File: src/rtl/fft_pkg.sv
// rtl/fft_pkg.sv - shared constants, result field layout and FSM states for the FFT peak finder
package fft_pkg;

  localparam int NFFT_LOG2_DEF = 10;

  localparam int RES_IDX_LSB  = 0;
  localparam int RES_PWR_LSB  = 16;
  localparam int RES_LEN_ERR  = 63;

  typedef enum logic [1:0] {
    ST_ACC   = 2'd0,
    ST_DRAIN = 2'd1,
    ST_OUT   = 2'd2
  } state_t;

endpackage

File: src/rtl/cplx_mag_sq.sv
// rtl/cplx_mag_sq.sv - registered re^2/im^2 stage with combinational unsigned sum
module cplx_mag_sq (
  input  logic               i_clk,
  input  logic               i_rst_n,
  input  logic               i_valid,
  input  logic signed [15:0] i_re,
  input  logic signed [15:0] i_im,
  output logic               o_valid,
  output logic [31:0]        o_power
);

  logic signed [31:0] w_re_sq;
  logic signed [31:0] w_im_sq;
  logic [31:0]        r_re_sq;
  logic [31:0]        r_im_sq;
  logic               r_valid;

  assign w_re_sq = i_re * i_re;
  assign w_im_sq = i_im * i_im;

  always_ff @(posedge i_clk or negedge i_rst_n) begin
    if (!i_rst_n) begin
      r_re_sq <= '0;
      r_im_sq <= '0;
      r_valid <= 1'b0;
    end else begin
      r_valid <= i_valid;
      if (i_valid) begin
        r_re_sq <= w_re_sq;
        r_im_sq <= w_im_sq;
      end
    end
  end

  // Each square is at most 2^30, so the 32-bit unsigned sum cannot wrap.
  assign o_power = r_re_sq + r_im_sq;
  assign o_valid = r_valid;

endmodule

File: src/rtl/fft_peak_finder.sv
// rtl/fft_peak_finder.sv - per-frame |X[k]|^2 peak search with frame-length check
module fft_peak_finder
  import fft_pkg::*;
#(
  parameter int NFFT_LOG2 = NFFT_LOG2_DEF,
  parameter bit SKIP_DC   = 1'b1
) (
  input  logic        aclk,
  input  logic        aresetn,
  input  logic [31:0] s_axis_tdata,
  input  logic [15:0] s_axis_tuser,
  input  logic        s_axis_tvalid,
  output logic        s_axis_tready,
  input  logic        s_axis_tlast,
  output logic [63:0] m_axis_peak_tdata,
  output logic        m_axis_peak_tvalid,
  input  logic        m_axis_peak_tready
);

  localparam int CNT_W = NFFT_LOG2 + 2;
  localparam logic [CNT_W-1:0] CNT_FULL = CNT_W'(2 ** NFFT_LOG2);
  localparam logic [CNT_W-1:0] CNT_SAT  = CNT_W'(2 ** NFFT_LOG2 + 1);

  state_t r_state;
  state_t w_state_nxt;
  logic   r_run;
  logic   r_drain;
  logic   w_tready;
  logic   w_mvalid;
  logic   w_load_res;

  logic                 w_s_hs;
  logic                 w_m_hs;
  logic [NFFT_LOG2-1:0] w_idx;
  logic                 w_elig;
  logic                 w_unused_tuser;

  logic                 w_pwr_valid;
  logic [31:0]          w_pwr;
  logic [NFFT_LOG2-1:0] r_s1_idx;
  logic                 r_s1_elig;
  logic                 w_take;

  logic                 r_have;
  logic [31:0]          r_max_pwr;
  logic [NFFT_LOG2-1:0] r_max_idx;
  logic [CNT_W-1:0]     r_cnt;
  logic [CNT_W-1:0]     w_cnt_inc;
  logic                 r_len_err;
  logic [63:0]          r_res;

  assign w_s_hs         = s_axis_tvalid & w_tready;
  assign w_m_hs         = w_mvalid & m_axis_peak_tready;
  assign w_idx          = s_axis_tuser[NFFT_LOG2-1:0];
  assign w_elig         = !(SKIP_DC && (w_idx == '0));
  assign w_unused_tuser = ^s_axis_tuser;

  cplx_mag_sq u_mag (
    .i_clk   (aclk),
    .i_rst_n (aresetn),
    .i_valid (w_s_hs),
    .i_re    (s_axis_tdata[15:0]),
    .i_im    (s_axis_tdata[31:16]),
    .o_valid (w_pwr_valid),
    .o_power (w_pwr)
  );

  // Bin index and eligibility ride alongside the squares stage.
  always_ff @(posedge aclk or negedge aresetn) begin
    if (!aresetn) begin
      r_s1_idx  <= '0;
      r_s1_elig <= 1'b0;
    end else begin
      r_s1_elig <= w_s_hs & w_elig;
      if (w_s_hs) r_s1_idx <= w_idx;
    end
  end

  assign w_take = w_pwr_valid & r_s1_elig & (!r_have | (w_pwr > r_max_pwr));

  always_ff @(posedge aclk or negedge aresetn) begin
    if (!aresetn) begin
      r_have    <= 1'b0;
      r_max_pwr <= '0;
      r_max_idx <= '0;
    end else if (w_m_hs) begin
      r_have    <= 1'b0;
      r_max_pwr <= '0;
      r_max_idx <= '0;
    end else if (w_take) begin
      r_have    <= 1'b1;
      r_max_pwr <= w_pwr;
      r_max_idx <= r_s1_idx;
    end
  end

  assign w_cnt_inc = (r_cnt == CNT_SAT) ? r_cnt : r_cnt + 1'b1;

  always_ff @(posedge aclk or negedge aresetn) begin
    if (!aresetn) begin
      r_cnt     <= '0;
      r_len_err <= 1'b0;
    end else begin
      if (w_m_hs) r_cnt <= '0;
      else if (w_s_hs) r_cnt <= w_cnt_inc;
      if (w_s_hs && s_axis_tlast) r_len_err <= (w_cnt_inc != CNT_FULL);
    end
  end

  always_ff @(posedge aclk or negedge aresetn) begin
    if (!aresetn) begin
      r_res <= '0;
    end else if (w_load_res) begin
      r_res                                <= '0;
      r_res[RES_IDX_LSB +: NFFT_LOG2]      <= r_max_idx;
      r_res[RES_PWR_LSB +: 32]             <= r_max_pwr;
      r_res[RES_LEN_ERR]                   <= r_len_err;
    end
  end

  // r_run holds tready low until the first edge after reset release.
  always_ff @(posedge aclk or negedge aresetn) begin
    if (!aresetn) begin
      r_state <= ST_ACC;
      r_run   <= 1'b0;
      r_drain <= 1'b0;
    end else begin
      r_state <= w_state_nxt;
      r_run   <= 1'b1;
      r_drain <= (r_state == ST_DRAIN) ? ~r_drain : 1'b0;
    end
  end

  always_comb begin
    w_state_nxt = r_state;
    w_tready    = 1'b0;
    w_mvalid    = 1'b0;
    w_load_res  = 1'b0;
    case (r_state)
      ST_ACC: begin
        w_tready = r_run;
        if (s_axis_tvalid && r_run && s_axis_tlast) w_state_nxt = ST_DRAIN;
      end
      ST_DRAIN: begin
        if (r_drain) begin
          w_state_nxt = ST_OUT;
          w_load_res  = 1'b1;
        end
      end
      ST_OUT: begin
        w_mvalid = 1'b1;
        if (m_axis_peak_tready) w_state_nxt = ST_ACC;
      end
      default: w_state_nxt = ST_ACC;
    endcase
  end

  assign s_axis_tready      = w_tready;
  assign m_axis_peak_tvalid = w_mvalid;
  assign m_axis_peak_tdata  = r_res;

endmodule

File: config.mk
export PLATFORM = asap7
export DESIGN_NAME = fft_peak_finder
export DESIGN_NICKNAME = d
export VERILOG_FILES = /design/src/rtl/fft_pkg.sv /design/src/rtl/cplx_mag_sq.sv /design/src/rtl/fft_peak_finder.sv
export SDC_FILE = /design/constraint.sdc
export NUM_CORES = 2
export LEC_CHECK = 0
export ABC_AREA = 1
export BUFFER_PORTS_ARGS = -buffer_cell BUFx2_ASAP7_75t_R
export CAP_MARGIN = 20
export CORE_MARGIN = 1
export CORE_UTILIZATION = 40
export CORNER = TC
export DETAILED_ROUTE_END_ITERATION = 12
export GPL_TIMING_DRIVEN = 0
export MAX_ROUTING_LAYER = M5
export PLACE_DENSITY_LB_ADDON = 0.08
export SLEW_MARGIN = 20
export SYNTH_ARGS = -nofsm -noshare
export SYNTH_HDL_FRONTEND = slang
export SYNTH_SLANG_ARGS = --single-unit
File: constraint.sdc
# times in ps, capacitances in fF
create_clock -name aclk -period 1750 [get_ports aclk]
set_input_delay 437.5 -clock aclk [delete_from_list [all_inputs] [get_ports aclk]]
set_output_delay 437.5 -clock aclk [all_outputs]
set_load 2 [all_outputs]
==> flow_summary.json <==
{
  "cts_tree": "built",
  "dp_hpwl_um": 8013,
  "status": "finished clean",
  "holdBufCountCts": 0,
  "skew_ps": 9.290,
  "relSlewSlack": 0.5680,
  "m3_length_um": 4670,
  "synth.distinct_cells": 41,
  "tns_ps": 0,
  "drt_pass1_iterations": 4,
  "cp-start-kind": "input port",
  "worstSetupEndpointType": "flip-flop",
  "synthArstFlopShare": 1.000,
  "die_area_mm2": 0.001178,
  "clk_path_buf_depth": 2,
  "routedWlPerCell_um": 2.191,
  "core_area_mm2": 0.001038,
  "via_count": 27750,
  "yosys.area.top_type_share": 0.1612,
  "drive_gt1_frac": 0.2813,
  "path_max_fanout": 10,
  "use_m3": 0.1995,
  "use_m4": 0.01278,
  "yosys_warnings": 1,
  "vias_per_cell": 6.633,
  "ys_top_cells_by_area": "FAx1 (16%), DFFASRHQNx1 (16%), XOR2x2 (14%)",
  "arrival_ps": 1370,
  "drt-m2-wl_um": 3937,
  "syn_avg_cell_area_um2": 0.1169,
  "ctsResizeCount": 0,
  "yosys_most_used_dff": "DFFASRHQNx1",
  "final_common_cell": "INVx1",
  "hold_start": "r_cnt[2]$_DFFE_PN0P_",
  "drtIter0Drc": 601,
  "grt_usage": 0.1240,
  "drv_slew": 0,
  "area_growth_pct": 7.734,
  "antenna_cells": 0,
  "synth_top_area_cell": "FAx1",
  "final_cell_mix": "INVx1 (738), NOR2x1 (372), XOR2x2 (372)",
  "die_h_um": 34.32,
  "gp_congestion": 0.6498,
  "netlist_area_um2": 417.9,
  "clkTransAtPathRegs_ps": 15,
  "ioPinCount": 119,
  "gr-total-overflow": 0,
  "rsz0062_at_grt": "false",
  "grt_max_degree": 66,
  "reg2regPathDepth": 21,
  "layout_min_cycle_time_ps": 1302,
  "postCtsSetupRepairBufs": 0,
  "port_buffers": 79,
  "drc": 0,
  "synthCells": 3574,
  "ant_nets": 0,
  "grt_pass1_wl_um": 14340,
  "htreeDepth": 4,
  "yosys_register_bits": 177,
  "crit_type": "input port to flip-flop",
  "hold_end": "r_cnt[2]$_DFFE_PN0P_",
  "routed_wl_um": 9169,
  "die_w_um": 34.32,
  "tightest_slew_ps": 138.2,
  "num_rows": 119,
  "seq_area_frac_synth": 0.1605,
  "r2r-end": "r_max_pwr[22]$_DFFE_PN0P_",
  "start_util": 0.4028,
  "min_period_over_period": 0.7441,
  "wl_m4_um": 480,
  "fin_nets": 4256,
  "clock_latency_ps": 85,
  "fmax_mhz": 768.0,
  "cts_num_sinks": 177,
  "hold_depth": 1,
  "hold_class": "flip-flop to flip-flop",
  "grt.busiest_layer": "M2",
  "root_buffer": "BUFx8",
  "numCtsBuffers": 17,
  "grt_pass1_vias": 26060,
  "max-cap-violations": 0,
  "setup_viol_count_final": 0,
  "reg2reg_slack_ps": 1114,
  "hold_violations": 0,
  "rr_startpoint": "u_mag.r_re_sq[13]$_DFFE_PN0P_",
  "critPathRequiredTime_ps": 1818,
  "global_route.usage.m2": 0.2399
}
Yosys cell counts (32+ instances only):
| library cell | count |
|---|---|
| OA21x2 | 32 |
| NOR2x1 | 372 |
| XOR2x2 | 372 |
| AND3x1 | 39 |
| BUFx2 | 148 |
| FAx1 | 330 |
| XNOR2x2 | 70 |
| NAND2x1 | 304 |
| INVx1 | 738 |
| AO32x1 | 60 |
| DFFASRHQNx1 | 177 |
| NAND3x1 | 34 |
| AO21x1 | 228 |
| AOI21x1 | 111 |
| AND2x2 | 292 |
| OAI21x1 | 123 |
through the flow:
stage,utilization,hold WS [ps],std cells,area [µm²],setup WS [ps]
finish,0.4340,63.42,4184,450.2,447.8
global route,0.4340,66.92,4184,450.2,407.9
CTS,0.4340,63.94,4184,450.2,445.8
detailed placement,0.4264,63.62,4152,442.4,368.4
global placement,0.4251,63.44,4149,441.0,367.4
floorplan,-,58.92,3772,426.6,498.6
worst max path at each step:
stage                                 from                            end  slack (ps)  cells after the start
after floorplan           s_axis_tdata[23]  u_mag.r_im_sq[30]$_DFFE_PN0P_         499                     26
after global placement    s_axis_tdata[23]  u_mag.r_im_sq[30]$_DFFE_PN0P_         367                     24
after detailed placement  s_axis_tdata[23]  u_mag.r_im_sq[30]$_DFFE_PN0P_         368                     24
after CTS                 s_axis_tdata[23]  u_mag.r_im_sq[30]$_DFFE_PN0P_         446                     24
after global routing      s_axis_tdata[23]  u_mag.r_im_sq[30]$_DFFE_PN0P_         408                     24
final                     s_axis_tdata[23]  u_mag.r_im_sq[30]$_DFFE_PN0P_         448                     24
critical path, stage by stage:
cell and delay, ps:
BUFx2 18, BUFx2 35, BUFx2 43, BUFx2 44, NAND2x1 26, FAx1 114, NAND2x1 44, FAx1 71
FAx1 52, INVx1 22, FAx1 43, INVx1 20, FAx1 69, XOR2x2 54, AND2x2 22, AO21x1 26
AO221x1 38, AND3x1 30, AO21x1 30, AOI21x1 18, OAI21x1 19, AO21x1 22, XNOR2x2 38, AO21x1 22
flip-flops by register name, indices dropped and copies added, names as in the netlist, 2 cells and up:
register,count
u_mag.r_im_sq,31
u_mag.r_re_sq,31
r_max_pwr,32
r_max_idx,10
r_state,2
r_s1_idx,10
r_cnt,12
m_axis_peak_tdata,43
layout make-up:
| class | instances | area, µm² |
|---|---|---|
| Buffer | 163 | 12.10 |
| Clock buffer | 20 | 5.628 |
| Tie cell | 200 | 8.748 |
| Clock inverter | 12 | 2.202 |
| Multi-Input combinational cell | 2492 | 306.2 |
| Timing Repair Buffer | 82 | 7.144 |
| Fill cell | 5833 | 587.3 |
| Tap cell | 298 | 8.690 |
| Sequential cell | 177 | 67.10 |
| Inverter | 740 | 32.40 |
kinds of logic (layout without fill, tap and decap cells):
kind of cell	count (synthesis)	in the layout	synth area share
adder cells (fa/ha/maj)	349	349	0.1671
AO/OA/AOI/OAI	606	606	0.1564
buffers and inverters	903	1017	0.1065
flip-flops	177	177	0.1605
AND/OR/NAND/NOR	1095	1095	0.2396
XOR/XNOR	442	442	0.1696
other	2	200	0.0002093
routing by layer:
metal  vias up  share of wire
M7           -              0
M6           0              0
M5           0         0.0087
M4          83          0.052
M3         993           0.51
M2       16180           0.43
M1       10500              -
Power is left out: the tool's default activity adds up to more than one toggle a clock period on the data nets, which glitch-free logic cannot reach.
